--- config.mk ---
export PLATFORM = asap7
export DESIGN_NAME = stack_arb
export DESIGN_NICKNAME = d
export VERILOG_FILES = /design/src/rtl/stack_pkg.sv /design/src/rtl/stack.sv /design/src/rtl/stack_arb.sv
export SDC_FILE = /design/constraint.sdc
export NUM_CORES = 1
export LEC_CHECK = 0
export ABC_AREA = 1
export BUFFER_PORTS_ARGS = -buffer_cell BUFx3_ASAP7_75t_R
export CORE_ASPECT_RATIO = 1.75
export CORE_MARGIN = 2.5
export CORE_UTILIZATION = 40
export CORNER = BC
export DETAILED_ROUTE_END_ITERATION = 8
export PLACE_DENSITY_LB_ADDON = 0.25
export SYNTH_ARGS = -nofsm -noshare
export SYNTH_HDL_FRONTEND = slang
export SYNTH_SLANG_ARGS = --single-unit
--- constraint.sdc ---
# times in ps, capacitances in fF
create_clock -name clk -period 880 [get_ports clk]
set_clock_uncertainty 15 [all_clocks]
set_input_delay 44 -clock clk [delete_from_list [all_inputs] [get_ports clk]]
set_output_delay 44 -clock clk [all_outputs]
set_load 5 [all_outputs]
--- src/rtl/stack_pkg.sv ---
// Shared types and defaults for the arbitrated stack.
package stack_pkg;
  typedef enum logic [1:0] {RUN, FLUSH, DRAIN} state_t;
  localparam int STACK_WIDTH = 32;
  localparam int STACK_DEPTH = 16;
endpackage

--- src/rtl/stack.sv ---
// LIFO storage with a synchronous active-high clear; data_out always shows the top entry.
module stack
  import stack_pkg::*;
#(
  parameter int WIDTH = STACK_WIDTH,
  parameter int DEPTH = STACK_DEPTH
) (
  input  logic             clk,
  input  logic             rst,
  input  logic             push,
  input  logic             pop,
  input  logic [WIDTH-1:0] data_in,
  output logic [WIDTH-1:0] data_out,
  output logic             empty,
  output logic             full
);
  localparam int AW = (DEPTH > 1) ? $clog2(DEPTH) : 1;
  localparam int CW = $clog2(DEPTH) + 1;

  logic [WIDTH-1:0] mem [DEPTH];
  logic [CW-1:0]    sp;
  logic [CW-1:0]    sp_m1;

  assign empty = (sp == '0);
  assign full  = (sp == CW'(DEPTH));
  assign sp_m1 = sp - CW'(1);
  assign data_out = empty ? '0 : mem[sp_m1[AW-1:0]];

  always_ff @(posedge clk) begin
    if (rst)                 sp <= '0;
    else if (push && !full)  sp <= sp + CW'(1);
    else if (pop && !empty)  sp <= sp_m1;
  end

  // Storage carries no reset; occupancy is tracked by sp alone.
  always_ff @(posedge clk) begin
    if (!rst && push && !full) mem[sp[AW-1:0]] <= data_in;
  end
endmodule

--- src/rtl/stack_arb.sv ---
// Round-robin arbiter in front of a shared stack, with a RUN/FLUSH/DRAIN flush sequencer.
module stack_arb
  import stack_pkg::*;
#(
  parameter int WIDTH = STACK_WIDTH,
  parameter int DEPTH = STACK_DEPTH,
  parameter int NREQ  = 2,
  localparam int IW   = (NREQ > 1) ? $clog2(NREQ) : 1,
  localparam int CW   = $clog2(DEPTH) + 1
) (
  input  logic                  clk,
  input  logic                  rst,
  input  logic                  flush,
  input  logic [NREQ-1:0]       req_valid,
  input  logic [NREQ-1:0]       req_pop,
  input  logic [NREQ*WIDTH-1:0] req_data,
  output logic [NREQ-1:0]       req_ready,
  output logic                  rsp_valid,
  output logic [IW-1:0]         rsp_id,
  output logic [WIDTH-1:0]      rsp_data,
  output logic [CW-1:0]         count,
  output logic                  busy
);
  state_t                       state, state_nx;
  logic [IW-1:0]                rr_ptr;
  logic [NREQ-1:0][WIDTH-1:0]   rd;
  logic [NREQ-1:0]              elig;
  logic                         gnt_any;
  logic [IW-1:0]                gnt_idx;
  logic                         push, pop, empty, full;
  logic [WIDTH-1:0]             top;

  assign rd   = req_data;
  assign busy = (state != RUN);

  // Flush wins over any request in the same cycle; nothing is granted in reset.
  for (genvar i = 0; i < NREQ; i++) begin : g_elig
    assign elig[i] = rst && req_valid[i] && (req_pop[i] ? !empty : !full)
                     && (state == RUN) && !flush;
    assign req_ready[i] = gnt_any && (gnt_idx == IW'(i));
  end

  always_comb begin : rr_sel
    int j;
    gnt_any = 1'b0;
    gnt_idx = '0;
    for (int k = 0; k < NREQ; k++) begin
      j = int'(rr_ptr) + k;
      if (j >= NREQ) j = j - NREQ;
      if (!gnt_any && elig[j]) begin
        gnt_any = 1'b1;
        gnt_idx = IW'(j);
      end
    end
  end

  assign push = gnt_any && !req_pop[gnt_idx];
  assign pop  = gnt_any &&  req_pop[gnt_idx];

  always_comb begin
    state_nx = state;
    case (state)
      RUN:     if (flush) state_nx = FLUSH;
      FLUSH:   state_nx = DRAIN;
      DRAIN:   if (!flush) state_nx = RUN;
      default: state_nx = RUN;
    endcase
  end

  always_ff @(posedge clk) begin
    if (!rst) begin
      state     <= RUN;
      rr_ptr    <= '0;
      count     <= '0;
      rsp_valid <= 1'b0;
      rsp_id    <= '0;
      rsp_data  <= '0;
    end else begin
      state     <= state_nx;
      rsp_valid <= pop;
      rsp_id    <= pop ? gnt_idx : '0;
      rsp_data  <= pop ? top : '0;
      if (gnt_any)
        rr_ptr <= (gnt_idx == IW'(NREQ - 1)) ? '0 : gnt_idx + IW'(1);
      if (state == FLUSH) count <= '0;
      else if (push)      count <= count + CW'(1);
      else if (pop)       count <= count - CW'(1);
    end
  end

  stack #(.WIDTH(WIDTH), .DEPTH(DEPTH)) u_stack (
    .clk      (clk),
    .rst      (!rst || (state == FLUSH)),
    .push     (push),
    .pop      (pop),
    .data_in  (rd[gnt_idx]),
    .data_out (top),
    .empty    (empty),
    .full     (full)
  );
endmodule

--- asap7_excerpts/config.mk ---
# Some lines of asap7/config.mk
# A value set with ?= is a default, which the design's own settings replace.
export DONT_USE_CELLS          = *x1p*_ASAP7* *xp*_ASAP7*
export DONT_USE_CELLS          += SDF* ICG*
export IO_PLACER_H             ?= M4
export IO_PLACER_V             ?= M5
export PLACE_DENSITY ?= 0.60
export MIN_ROUTING_LAYER       ?= M2
export MIN_CLK_ROUTING_LAYER   ?= M4
export MAX_ROUTING_LAYER       ?= M7
--- asap7_excerpts/tech.lef ---
# Some lines of asap7/lef/asap7_tech_1x_201209.lef
LAYER M2
  TYPE ROUTING ;
  DIRECTION HORIZONTAL ;
  WIDTH 0.018 ;
  PITCH 0.045 0.036 ;
END M2
LAYER M3
  TYPE ROUTING ;
  DIRECTION VERTICAL ;
  PITCH 0.036 ;
  WIDTH 0.018 ;
END M3
LAYER M4
  TYPE ROUTING ;
  DIRECTION HORIZONTAL ;
  PITCH 0.048 ;
  WIDTH 0.024 ;
END M4
LAYER M5
  TYPE ROUTING ;
  DIRECTION VERTICAL ;
  PITCH 0.048 ;
  WIDTH 0.024 ;
END M5
LAYER M6
  TYPE ROUTING ;
  DIRECTION HORIZONTAL ;
  PITCH 0.064 ;
  WIDTH 0.032 ;
END M6
LAYER M7
  TYPE ROUTING ;
  DIRECTION VERTICAL ;
  PITCH 0.064 ;
  WIDTH 0.032 ;
  TYPE ROUTING ;
  DIRECTION VERTICAL ;
END M7
# Some lines of asap7/lef/asap7sc7p5t_28_R_1x_220121a.lef
SITE asap7sc7p5t
  CLASS CORE ;
  SIZE 0.054 BY 0.270 ;
END asap7sc7p5t
--- asap7_excerpts/setRC.tcl ---
# Some lines of asap7/setRC.tcl
# Resistance in kohm and capacitance in fF, per um of wire. Final timing uses extracted values instead.
set_layer_rc -layer M2 -resistance 4.62311E-02 -capacitance 1.84542E-01
set_layer_rc -layer M3 -resistance 3.63251E-02 -capacitance 1.53955E-01
set_layer_rc -layer M4 -resistance 2.03083E-02 -capacitance 1.89434E-01
set_layer_rc -layer M5 -resistance 1.93005E-02 -capacitance 1.71593E-01
set_layer_rc -layer M6 -resistance 1.18619E-02 -capacitance 1.76146E-01
set_layer_rc -layer M7 -resistance 1.25311E-02 -capacitance 1.47030E-01
set_wire_rc -signal -resistance 3.23151E-02 -capacitance 1.73323E-01
set_wire_rc -clock -resistance 5.13971E-02 -capacitance 1.44549E-01
--- asap7_excerpts/cells.lib ---
/* Parts of the Liberty data used for synthesis and timing (excerpt, values as in the source).
   Cells: for some kinds of gate, the type with the most instances after synthesis of run 1. Some
   cells of the worst setup path after synthesis of run 1 are included. Delay tables are given for
   some arcs of that path, cut to the rows and columns near its slews and loads. Units and nominal
   conditions, the same in each file, are given once. Everything else is left out. */
/* asap7/lib/NLDM/asap7sc7p5t_INVBUF_RVT_FF_nldm_220122.lib.gz */
library (asap7sc7p5t_INVBUF_RVT_FF_nldm_211120) {
  delay_model : table_lookup;
  capacitive_load_unit (1,ff);
  leakage_power_unit : "1pW";
  time_unit : "1ps";
  voltage_unit : "1V";
  nom_temperature : 0;
  nom_voltage : 0.77;
  operating_conditions (PVT_0P77V_0C) {
    process : 1;
    temperature : 0;
    voltage : 0.77;
  }
  lu_table_template (delay_template_7x7_x1) {
    variable_1 : input_net_transition;
    variable_2 : total_output_net_capacitance;
  }
  cell (BUFx2_ASAP7_75t_R) {
    area : 0.0729;
    pin (Y) {
      direction : output;
      function : "A";
      timing () {
        related_pin : "A";
        timing_sense : positive_unate;
        timing_type : combinational;
        cell_fall (delay_template_7x7_x1) {
          index_1 ("10, 20, 40");
          index_2 ("5.76, 11.52");
          values ( \
            "21.0313, 27.9712", \
            "24.1683, 31.066", \
            "29.1814, 36.1697" \
          );
        }
      }
    }
    pin (A) {
      direction : input;
      capacitance : 0.577042;
    }
  }
  cell (INVx1_ASAP7_75t_R) {
    area : 0.04374;
    leakage_power () {
      value : 32.6162;
    }
    pin (Y) {
      direction : output;
      function : "!A";
    }
    pin (A) {
      direction : input;
      capacitance : 0.683716;
    }
  }
}
/* asap7/lib/NLDM/asap7sc7p5t_OA_RVT_FF_nldm_211120.lib.gz */
library (asap7sc7p5t_OA_RVT_FF_nldm_211120) {
  cell (OAI21x1_ASAP7_75t_R) {
    area : 0.11664;
    leakage_power () {
      value : 91.5746;
    }
    pin (Y) {
      direction : output;
      function : "(!A1 * !A2) + (!B)";
    }
    pin (A1) {
      direction : input;
      capacitance : 1.23921;
    }
    pin (A2) {
      direction : input;
      capacitance : 1.07892;
    }
    pin (B) {
      direction : input;
      capacitance : 1.37889;
    }
  }
}
/* asap7/lib/NLDM/asap7sc7p5t_SIMPLE_RVT_FF_nldm_211120.lib.gz */
library (asap7sc7p5t_SIMPLE_RVT_FF_nldm_250407) {
  lu_table_template (delay_template_7x7) {
    variable_1 : input_net_transition;
    variable_2 : total_output_net_capacitance;
  }
  cell (AND2x2_ASAP7_75t_R) {
    area : 0.08748;
    pin (Y) {
      direction : output;
      function : "(A * B)";
      timing () {
        related_pin : "A";
        timing_sense : positive_unate;
        timing_type : combinational;
        cell_fall (delay_template_7x7) {
          index_1 ("10, 20");
          index_2 ("1.44, 2.88, 5.76");
          values ( \
            "16.4898, 18.7461, 22.5859", \
            "19.8157, 22.0731, 25.917" \
          );
        }
      }
    }
    pin (A) {
      direction : input;
      capacitance : 0.565527;
    }
    pin (B) {
      direction : input;
      capacitance : 0.577011;
    }
  }
  cell (NAND2x1_ASAP7_75t_R) {
    area : 0.08748;
    cell_leakage_power : 73.0228;
    leakage_power () {
      value : 73.0228;
    }
    pin (Y) {
      direction : output;
      function : "(!A) + (!B)";
    }
    pin (A) {
      direction : input;
      capacitance : 1.07898;
    }
    pin (B) {
      direction : input;
      capacitance : 1.08055;
    }
  }
  cell (NAND3x1_ASAP7_75t_R) {
    area : 0.16038;
    pin (Y) {
      direction : output;
      function : "(!A) + (!B) + (!C)";
      timing () {
        related_pin : "B";
        timing_sense : negative_unate;
        timing_type : combinational;
        cell_fall (delay_template_7x7) {
          index_1 ("10, 20, 40");
          index_2 ("0.72, 1.44, 2.88");
          values ( \
            "7.39257, 9.00735, 11.9068", \
            "8.5827, 10.4548, 13.7875", \
            "9.99631, 12.3912, 16.458" \
          );
        }
      }
    }
    pin (A) {
      direction : input;
      capacitance : 1.42068;
    }
    pin (B) {
      direction : input;
      capacitance : 1.38196;
    }
    pin (C) {
      direction : input;
      capacitance : 1.33341;
    }
  }
  cell (NOR2x1_ASAP7_75t_R) {
    area : 0.08748;
    cell_leakage_power : 45.8729;
    leakage_power () {
      value : 45.8729;
    }
    pin (Y) {
      direction : output;
      function : "(!A * !B)";
      timing () {
        related_pin : "A";
        timing_sense : negative_unate;
        timing_type : combinational;
        cell_rise (delay_template_7x7) {
          index_1 ("5, 10");
          index_2 ("0.72, 1.44");
          values ( \
            "6.86443, 8.7756", \
            "8.09743, 10.0696" \
          );
        }
      }
    }
    pin (A) {
      direction : input;
      capacitance : 1.08944;
    }
    pin (B) {
      direction : input;
      capacitance : 1.10419;
    }
  }
}
/* asap7/lib/NLDM/asap7sc7p5t_SEQ_RVT_FF_nldm_220123.lib */
library (asap7sc7p5t_SEQ_RVT_FF_nldm_220123) {
  lu_table_template (delay_template_7x7) {
    variable_1 : input_net_transition;
    variable_2 : total_output_net_capacitance;
  }
  cell (DFFHQNx1_ASAP7_75t_R) {
    area : 0.2916;
    leakage_power () {
      value : 150.698;
    }
    pin (QN) {
      direction : output;
      function : "IQN";
      timing () {
        related_pin : "CLK";
        timing_sense : non_unate;
        timing_type : rising_edge;
        cell_fall (delay_template_7x7) {
          index_1 ("5, 10");
          index_2 ("2.88, 5.76");
          values ( \
            "41.5655, 50.4255", \
            "43.095, 51.954" \
          );
        }
      }
    }
    pin (CLK) {
      direction : input;
      capacitance : 0.52201;
    }
    pin (D) {
      direction : input;
      capacitance : 0.62135;
    }
    ff (IQN,IQNN) {
      clocked_on : "CLK";
      next_state : "!D";
    }
  }
}
* Use of the excerpt's cells after synthesis of run 1
** Instances and area
- INVx1 :: count 563, total area 24.626 µm²
- DFFHQNx1 :: count 559, total area 163.004 µm²
- NAND2x1 :: count 371, total area 32.455 µm²
- NOR2x1 :: count 238, total area 20.820 µm²
- OAI21x1 :: count 233, total area 27.177 µm²
- BUFx2 :: count 219, total area 15.965 µm²
- AND2x2 :: count 13, total area 1.137 µm²
- NAND3x1 :: count 5, total area 0.802 µm²
- other types (20) :: count 839, total area 96.388 µm²
- all cells :: count 3040, total area 382.375 µm²

* Slew, load and delay along the worst setup path after synthesis of run 1
Ideal clock, no wire load.
** Launch
- Kind :: flip-flop to flip-flop
- Launch clock arrival :: 0.0 ps
** Arc by arc
- DFFHQNx1 :: timing arc CLK->QN, edges rise->fall, slew at the input 0.0 ps, load 5.15 fF, cell delay 47.0 ps
- NAND2x1 :: timing arc A->Y, edges fall->rise, slew at the input 35.4 ps, load 3.78 fF, cell delay 26.1 ps
- NOR2x2 :: timing arc A->Y, edges rise->fall, slew at the input 32.6 ps, load 6.75 fF, cell delay 21.3 ps
- NAND3x1 :: timing arc A->Y, edges fall->rise, slew at the input 26.0 ps, load 2.50 fF, cell delay 18.7 ps
- NAND2x1 :: timing arc B->Y, edges rise->fall, slew at the input 26.3 ps, load 2.53 fF, cell delay 13.9 ps
- NOR2x1 :: timing arc B->Y, edges fall->rise, slew at the input 18.4 ps, load 2.19 fF, cell delay 13.8 ps
- NOR2x1 :: timing arc B->Y, edges rise->fall, slew at the input 18.6 ps, load 1.90 fF, cell delay 12.4 ps
- BUFx2 :: timing arc A->Y, edges fall->fall, slew at the input 16.1 ps, load 8.61 fF, cell delay 26.4 ps
- AOI21x1 :: timing arc B->Y, edges fall->rise, slew at the input 24.2 ps, load 0.58 fF, cell delay 11.6 ps
- BUFx2 :: timing arc A->Y, edges rise->rise, slew at the input 13.5 ps, load 10.29 fF, cell delay 27.8 ps
- FAx1 :: timing arc CI->CON, edges rise->fall, slew at the input 33.3 ps, load 3.56 fF, cell delay 31.3 ps
- FAx1 :: timing arc B->CON, edges fall->rise, slew at the input 45.3 ps, load 2.06 fF, cell delay 33.8 ps
- INVx1 :: timing arc A->Y, edges rise->fall, slew at the input 48.3 ps, load 1.38 fF, cell delay 13.4 ps
- OAI21x1 :: timing arc B->Y, edges fall->rise, slew at the input 17.0 ps, load 1.38 fF, cell delay 8.5 ps
- NAND3x1 :: timing arc B->Y, edges rise->fall, slew at the input 16.0 ps, load 1.63 fF, cell delay 10.3 ps
- AND2x2 :: timing arc A->Y, edges fall->fall, slew at the input 14.4 ps, load 1.09 fF, cell delay 17.4 ps
- NOR2x1 :: timing arc A->Y, edges fall->rise, slew at the input 6.9 ps, load 0.62 fF, cell delay 7.1 ps
** At the end point
- Data arrival time :: 340.7 ps
- Data required time :: 849.6 ps
- Setup slack :: 509.0 ps

==> flow_summary.toml, run 1 <==
[die]
fp.dieH_um = 45.9
initial_core_util_pct = 40.5
core_um2 = 945
die-area_mm2 = 0.00130
ios = 113
die_w_um = 28.4
num_rows = 150

[place]
dp_hpwl_um = 5780
portBuffers = 112
dp.cells = 3244
pre_cts_ws_ps = 314
gp_congestion = 0.557
post_dp_cell_area_um2 = 387

[clock_network]
cts_tree = "done"
cts_buffer_depth = 3
cts_sinks = 559
clkLatencyLatePin_ps = 81
hold_buffers = 167
post_cts.repair.setup_buffers = 0
cts-root-buf = "BUFx8"
h-tree-depth = 1
numCtsBuffers = 27
clkTransAtPathRegs_ps = 16
cts.repair.resized = 0

[drt]
ant_nets = 0
wire_per_inst_um = 2.67
vias = 25600
drc_errors = 0
drt-initial-drc-count = 480
first_pass_iters = 5
wl_um = 9230
viasPerCell = 7.41

[sta]
timing.fmax_mhz = 1700
drv_slew = 0
finalCriticalPeriod_ps = 587
setup_slack_ps = 293
finalHoldViolCount = 0
post-route-period-util_pct = 66.7
relSlewSlack_pct = 7.54
setup_tns_ps = 0
rsz0062_at_grt = "no"
tightest_slew_ps = 296
setup_viol = 0

[critical_path]
critPathMaxFanout = 56
slowest_stage = "NOR2x2"
crit_path_start_kind = "register"
critPathArrivalTime_ps = 636
path_class = "reg2reg"
endpoint_kind = "register"
cp_data_required_time_ps = 928
max_stage_delay_ps = 82
startpoint = "u_stack.sp[1]"
crit_chain = "NAND2x2 -> NOR2x2 -> NAND3x1 -> NAND2x1 -> NOR2x1 -> NOR2x1 -> INVx2 -> OAI21x1 -> NOR2x2 -> BUFx3 -> AOI21x1 -> AOI21x1"
timing.rr.start = "u_stack.sp[1]"

[yosys]
synth_area_leaders = "DFFHQNx1 (43%), NAND2x1 (8.5%), OAI21x1 (7.1%), INVx1 (6.4%), NOR2x1 (5.4%)"
postSynthCellCount = 3040
yosysSeqAreaShare_pct = 42.6
avgSynthCellArea_um2 = 0.126
synth_seq_cells = 559
async_flop_share_pct = 0
yosys_warnings = 1
synth-main-ff-cell = "DFFHQNx1"
synthesis.area_um2 = 382
synth_fp_nets = 3113
yosysTopAreaCell = "DFFHQNx1"
synth_cell_types = 28
yosys.area.top_type_share_pct = 42.6

[cells_and_area]
layout.cells.non_filler = 3460
syn_to_final_growth_pct = 7.56
postLayoutCoreUtil_pct = 43.5
final_area_um2 = 411
drive_above_1_share_pct = 17.9
nets = 3213
insertedDiodeCount = 0

[hold_path]
holdCritPathClass = "in2reg"
worstHoldStart = "req_data[33]"

[power_and_ir_drop]
ir_drop_mv = 2.36
p_per_area_mw_per_mm2 = 5490
p_leak_uw = 0.262

[global_routing]
overflow = 0
grt_pass1_vias = 23900
grt_usage_pct = 8.28
grt_max_degree = 108
grt_pass1_wl_um = 13600

[flow_run]
maxCapViolations = 0

[run_status]
status = "finished clean"
[logic make-up after synthesis]
logic type | Yosys count | share of synthesized area (%)
AOI/OAI and AO/OA | 1010 | 30.6
xor gates and xnor gates | 1 | 0.0419
adders and majority gates | 2 | 0.107
buffers and inverters | 794 | 10.9
DFF | 559 | 42.6
and+or+nand+nor | 674 | 15.8
[metrics by stage]
stage / hold WS (ps) / power [uW]
6_report: 5.03 / 2260
5_1_grt: 2.36 / 2310
4_1_cts: 0.00904 / 2260
3_5_place_dp: 27.7 / 1550
3_3_place_gp: 26.8 / 1540
2_1_floorplan: 26.1 / 1480
[power by group]
group | total, uW | internal [uW] | switching [uW]
Clock | 723 | 383 | 341
Combinational | 408 | 167 | 240
Sequential | 1130 | 1090 | 38.1
Total | 2260 | 1640 | 619
[final timing paths]
kind / depth (start not counted) / endpoint / slack, ps
worst max-delay path: 12 / u_stack.mem[4][7] / 293
worst min-delay path: 6 / u_stack.mem[6][1] / 5
worst max register to register: 12 / u_stack.mem[4][7] / 293
worst min register to register: 3 / u_stack.mem[4][22] / 28
[sequential cells by signal, summed over array words and instances (netlist names)]
name	cells
rr_ptr	1
rsp_valid	1
rsp_data	32
count	5
u_stack.sp	5
state	2
u_stack.mem	512
rsp_id	1
[critical path: cells and delay by family, from the launching register on]
kind                   cells  cell delay (ps)
AOI/OAI and AO/OA          3               71
buffers and inverters      2              108
DFF                        1               64
and+or+nand+nor            7              267
[layout make-up]
type / count / area, um2
Multi-Input combinational cell: 1687 / 178
Fill cell: 4558 / 533
Inverter: 564 / 24.7
Clock buffer: 43 / 11.7
Timing Repair Buffer: 301 / 24.2
Sequential cell: 559 / 163
Tap cell: 300 / 8.75
Clock inverter: 6 / 0.510
[synth_stat cells, types with 30 or more instances]
library cell and number:
AOI21x1 143, OAI21x1 233, NOR2x1 238, NAND2x1 371, AND3x1 31, BUFx2 219
AO22x1 91, INVx1 563, AO221x1 67, OA21x2 118, DFFHQNx1 559, AOI22x1 30
AO21x1 233, OA211x2 31
[cells in the final DEF (no fill, tap or decap), types with 2 or more instances in the layout]
| cell type | instances |
|---|---|
| INVx1 | 562 |
| DFFHQNx1 | 559 |
| NAND2x1 | 364 |
| NOR2x1 | 235 |
| AO21x1 | 233 |
| OAI21x1 | 233 |
| BUFx2 | 170 |
| AOI21x1 | 143 |
| BUFx3 | 129 |
| OA21x2 | 118 |
| AO22x1 | 91 |
| AO221x1 | 67 |
| OA211x2 | 31 |
| AND3x1 | 31 |
| AOI22x1 | 30 |
| OA22x2 | 29 |
| AOI221x1 | 28 |
| BUFx16f | 24 |
| NAND2x2 | 13 |
| AND2x2 | 12 |
| NOR2x2 | 8 |
| BUFx12 | 7 |
| OAI22x1 | 6 |
| NAND3x1 | 5 |
| INVx3 | 5 |
| BUFx6f | 5 |
| NOR3x1 | 4 |
| BUFx8 | 3 |
| BUFx4f | 3 |
| BUFx24 | 3 |
| INVx2 | 2 |
| FAx1 | 2 |
[layer usage]
layer	up-vias	wire, um	global-route usage, %
M1	9971	-	-
M2	14500	3100	15.7
M3	1015	5300	20.4
M4	178	504	1.13
M5	2	324	2.04
M6	0	0	0
M7	-	0	0
Note: power is estimated with default switching activity, not from simulation.
==> run 2: changes to the inputs <==
ABC_AREA = 0   (was 1)
clock period = 560 ps   (was 880 ps; I/O delays follow)
==> flow_summary.toml, run 2 <==
[die]
num_rows = 165
die-area_mm2 = 0.00153
fp.dieH_um = 49.8
core_mm2 = 0.00114
die_w_um = 30.6
initial_core_util_pct = 40.4
ios = 113

[critical_path]
reg2reg_depth = 7
critical_path.endpoint = "u_stack.mem[0][24]"
max_stage_delay_ps = 72
crit_path_start_kind = "register"
r2r-end = "u_stack.mem[0][24]"
crit_top_cell = "AO221x2"
endpoint_kind = "register"
path_class = "reg2reg"
slowest_stage = "DFFHQNx1"
crit_family = "compound AO/OA/AOI/OAI gates"
startpoint = "u_stack.sp[3]"
crit_buf_inv = 1
cp_data_required_time_ps = 599
critPathArrivalTime_ps = 527
reg2reg_setup_slack_ps = 72
cp.depth = 7
timing.rr.start = "u_stack.sp[3]"
crit_chain = "AND4x2 -> NAND2x2 -> AO221x2 -> AO221x2 -> BUFx6f -> OA21x2 -> AOI21x1"
critPathMaxFanout = 109

[yosys]
yosysTopAreaCell = "DFFHQNx1"
yosysSeqAreaShare_pct = 35.5
synth.most_common_cell = "DFFHQNx1"
yosys_warnings = 1
netlist_top_cells_count = "DFFHQNx1 (559), AOI21x1 (514), OA31x2 (416), BUFx2 (317), INVx1 (288)"
synth_area_leaders = "DFFHQNx1 (36%), OA31x2 (20%), AOI21x1 (13%), OA211x2 (6.1%), BUFx2 (5.0%)"
synth_seq_cells = 559
synth_fp_nets = 3267
synth-main-ff-cell = "DFFHQNx1"
async_flop_share_pct = 0
synth_cell_types = 38
avgSynthCellArea_um2 = 0.144
yosys.area.top_type_share_pct = 35.5
synthesis.area_um2 = 459
postSynthCellCount = 3194

[cells_and_area]
layout_commonest_cell = "DFFHQNx1"
final_area_um2 = 495
syn_to_final_growth_pct = 7.77
drive_above_1_share_pct = 41.0
nets = 3332
layout_common_cells = "DFFHQNx1 (557), AOI21x1 (514), OA31x2 (416), INVx1 (287), OA211x2 (239)"
insertedDiodeCount = 0
postLayoutCoreUtil_pct = 43.5
largest_reg_flops = 512
fill_cells = 5361

[drt]
ant_nets = 0
wire_per_inst_um = 3.30
wl_m3_um = 6470
m2Wirelength_um = 4410
drt-initial-drc-count = 616
drc_errors = 0
first_pass_iters = 4
vias = 31800
viasPerCell = 8.61
dr_wl_m4_um = 1090
wl_um = 12200

[power_and_ir_drop]
p_per_area_mw_per_mm2 = 8580
ir_drop_mv = 3.51
p_leak_uw = 0.327

[sta]
finalHoldViolCount = 0
relSlewSlack_pct = -40.6
post-route-period-util_pct = 87.2
drv_slew = 78
setup_tns_ps = 0
rsz0062_at_grt = "no"
finalCriticalPeriod_ps = 488
setup_viol = 0
tightest_slew_ps = 450
timing.fmax_mhz = 2050

[hold_path]
holdCritPathClass = "in2reg"

[clock_network]
clkLatencyLatePin_ps = 71
cts_sinks = 559
h-tree-depth = 1
clkTransAtPathRegs_ps = 16
cts_buffer_depth = 3
cts_tree = "done"
cts-root-buf = "BUFx16f"
cts.repair.resized = 0
numCtsBuffers = 27

[run_status]
violations = "max-slew violations"
status = "finished with violations"

[global_routing]
grt_pass1_vias = 28600
grt_usage_pct = 9.22
grt_pass1_wl_um = 17600
overflow = 0
grt_max_degree = 138

[flow_run]
maxCapViolations = 0

[place]
portBuffers = 112
post_dp_cell_area_um2 = 461
dp_hpwl_um = 7040
gp_congestion = 0.548
## run 2: cell types whose count changed after synthesis, sizes merged, moves of 208 or more
cell / before / now
NOR2: 243 / 34
AOI21: 143 / 514
OAI21: 233 / 6
OA31: 0 / 416
OA211: 31 / 239
INV: 564 / 289
## run 2: cell type report
type,instances,area (um2),share of cell area (%)
Sequential cell,559,163,33.0
Multi-Input combinational cell,1968,254,51.4
Inverter,289,12.7,2.57
Clock buffer,42,14.3,2.90
Tap cell,413,12.0,2.43
Timing Repair Buffer,414,37.5,7.58
Clock inverter,7,0.816,0.165
## run 2: through the flow
step	cells	hold slack, ps	power [uW]	worst slack, ps
after floorplan	3194	12.5	2780	198
after global placement	3411	26.2	2910	112
after detailed placement	3414	25.8	2930	109
after CTS	3654	0.219	4230	108
after global routing	3692	0.270	4330	88.9
final	3692	2.66	4240	71.9
## run 2: where the power goes
part           total (uW)  leakage, uW  internal (uW)  switching (uW)
Clock                1320       0.0151            768             556
Sequential           1810       0.0736           1730            83.0
Combinational        1110        0.238            489             617
Total                4240        0.327           2990            1260
## run 2: worst min path at each step
| stage | start | endpoint | slack (ps) | depth (start not counted) |
|---|---|---|---|---|
| 6_report | req_data[35] | u_stack.mem[13][3] | 3 | 6 |
| 5_1_grt | req_data[50] | u_stack.mem[13][18] | 0.3 | 6 |
| 4_1_cts | req_data[19] | u_stack.mem[3][19] | 0.2 | 6 |
| 3_5_place_dp | count[4] | count[4] | 26 | 1 |
| 3_3_place_gp | count[4] | count[4] | 26 | 1 |
| 2_1_floorplan | rst | rr_ptr | 12 | 1 |
## run 2: what timing repair did
action / CTS / global route
endpoints found under the hold margin: 412 / 93
endpoints found under the setup margin: 0 / 0
setup buffers: 0 / 0
hold buffers: 191 / 28
## run 2: kinds of logic after synthesis
group | Yosys count | synth area share, %
xor gates and xnor gates | 8 | 0.279
AOI/OAI and AO/OA | 1481 | 45.8
and+or+nand+nor | 477 | 9.16
buffers and inverters | 667 | 9.19
adders and majority gates | 2 | 0.0889
DFF | 559 | 35.5
## run 2: worst min-delay path, delay by kind of cell
| family | cells | cell delay [ps] |
|---|---|---|
| simple gates | 1 | 15 |
| compound gates | 2 | 18 |
| buf+inv | 3 | 37 |
## run 2: layer usage
| layer | vias up | global-route usage, % | share of wire (%) |
|---|---|---|---|
| M4 | 170 | 1.61 | 8.9 |
| M6 | 0 | 0 | 0 |
| M3 | 1757 | 20.7 | 53 |
| M1 | 11400 | - | - |
| M5 | 0 | 1.40 | 1.9 |
| M2 | 18400 | 20.4 | 36 |
| M7 | - | 0 | 0 |
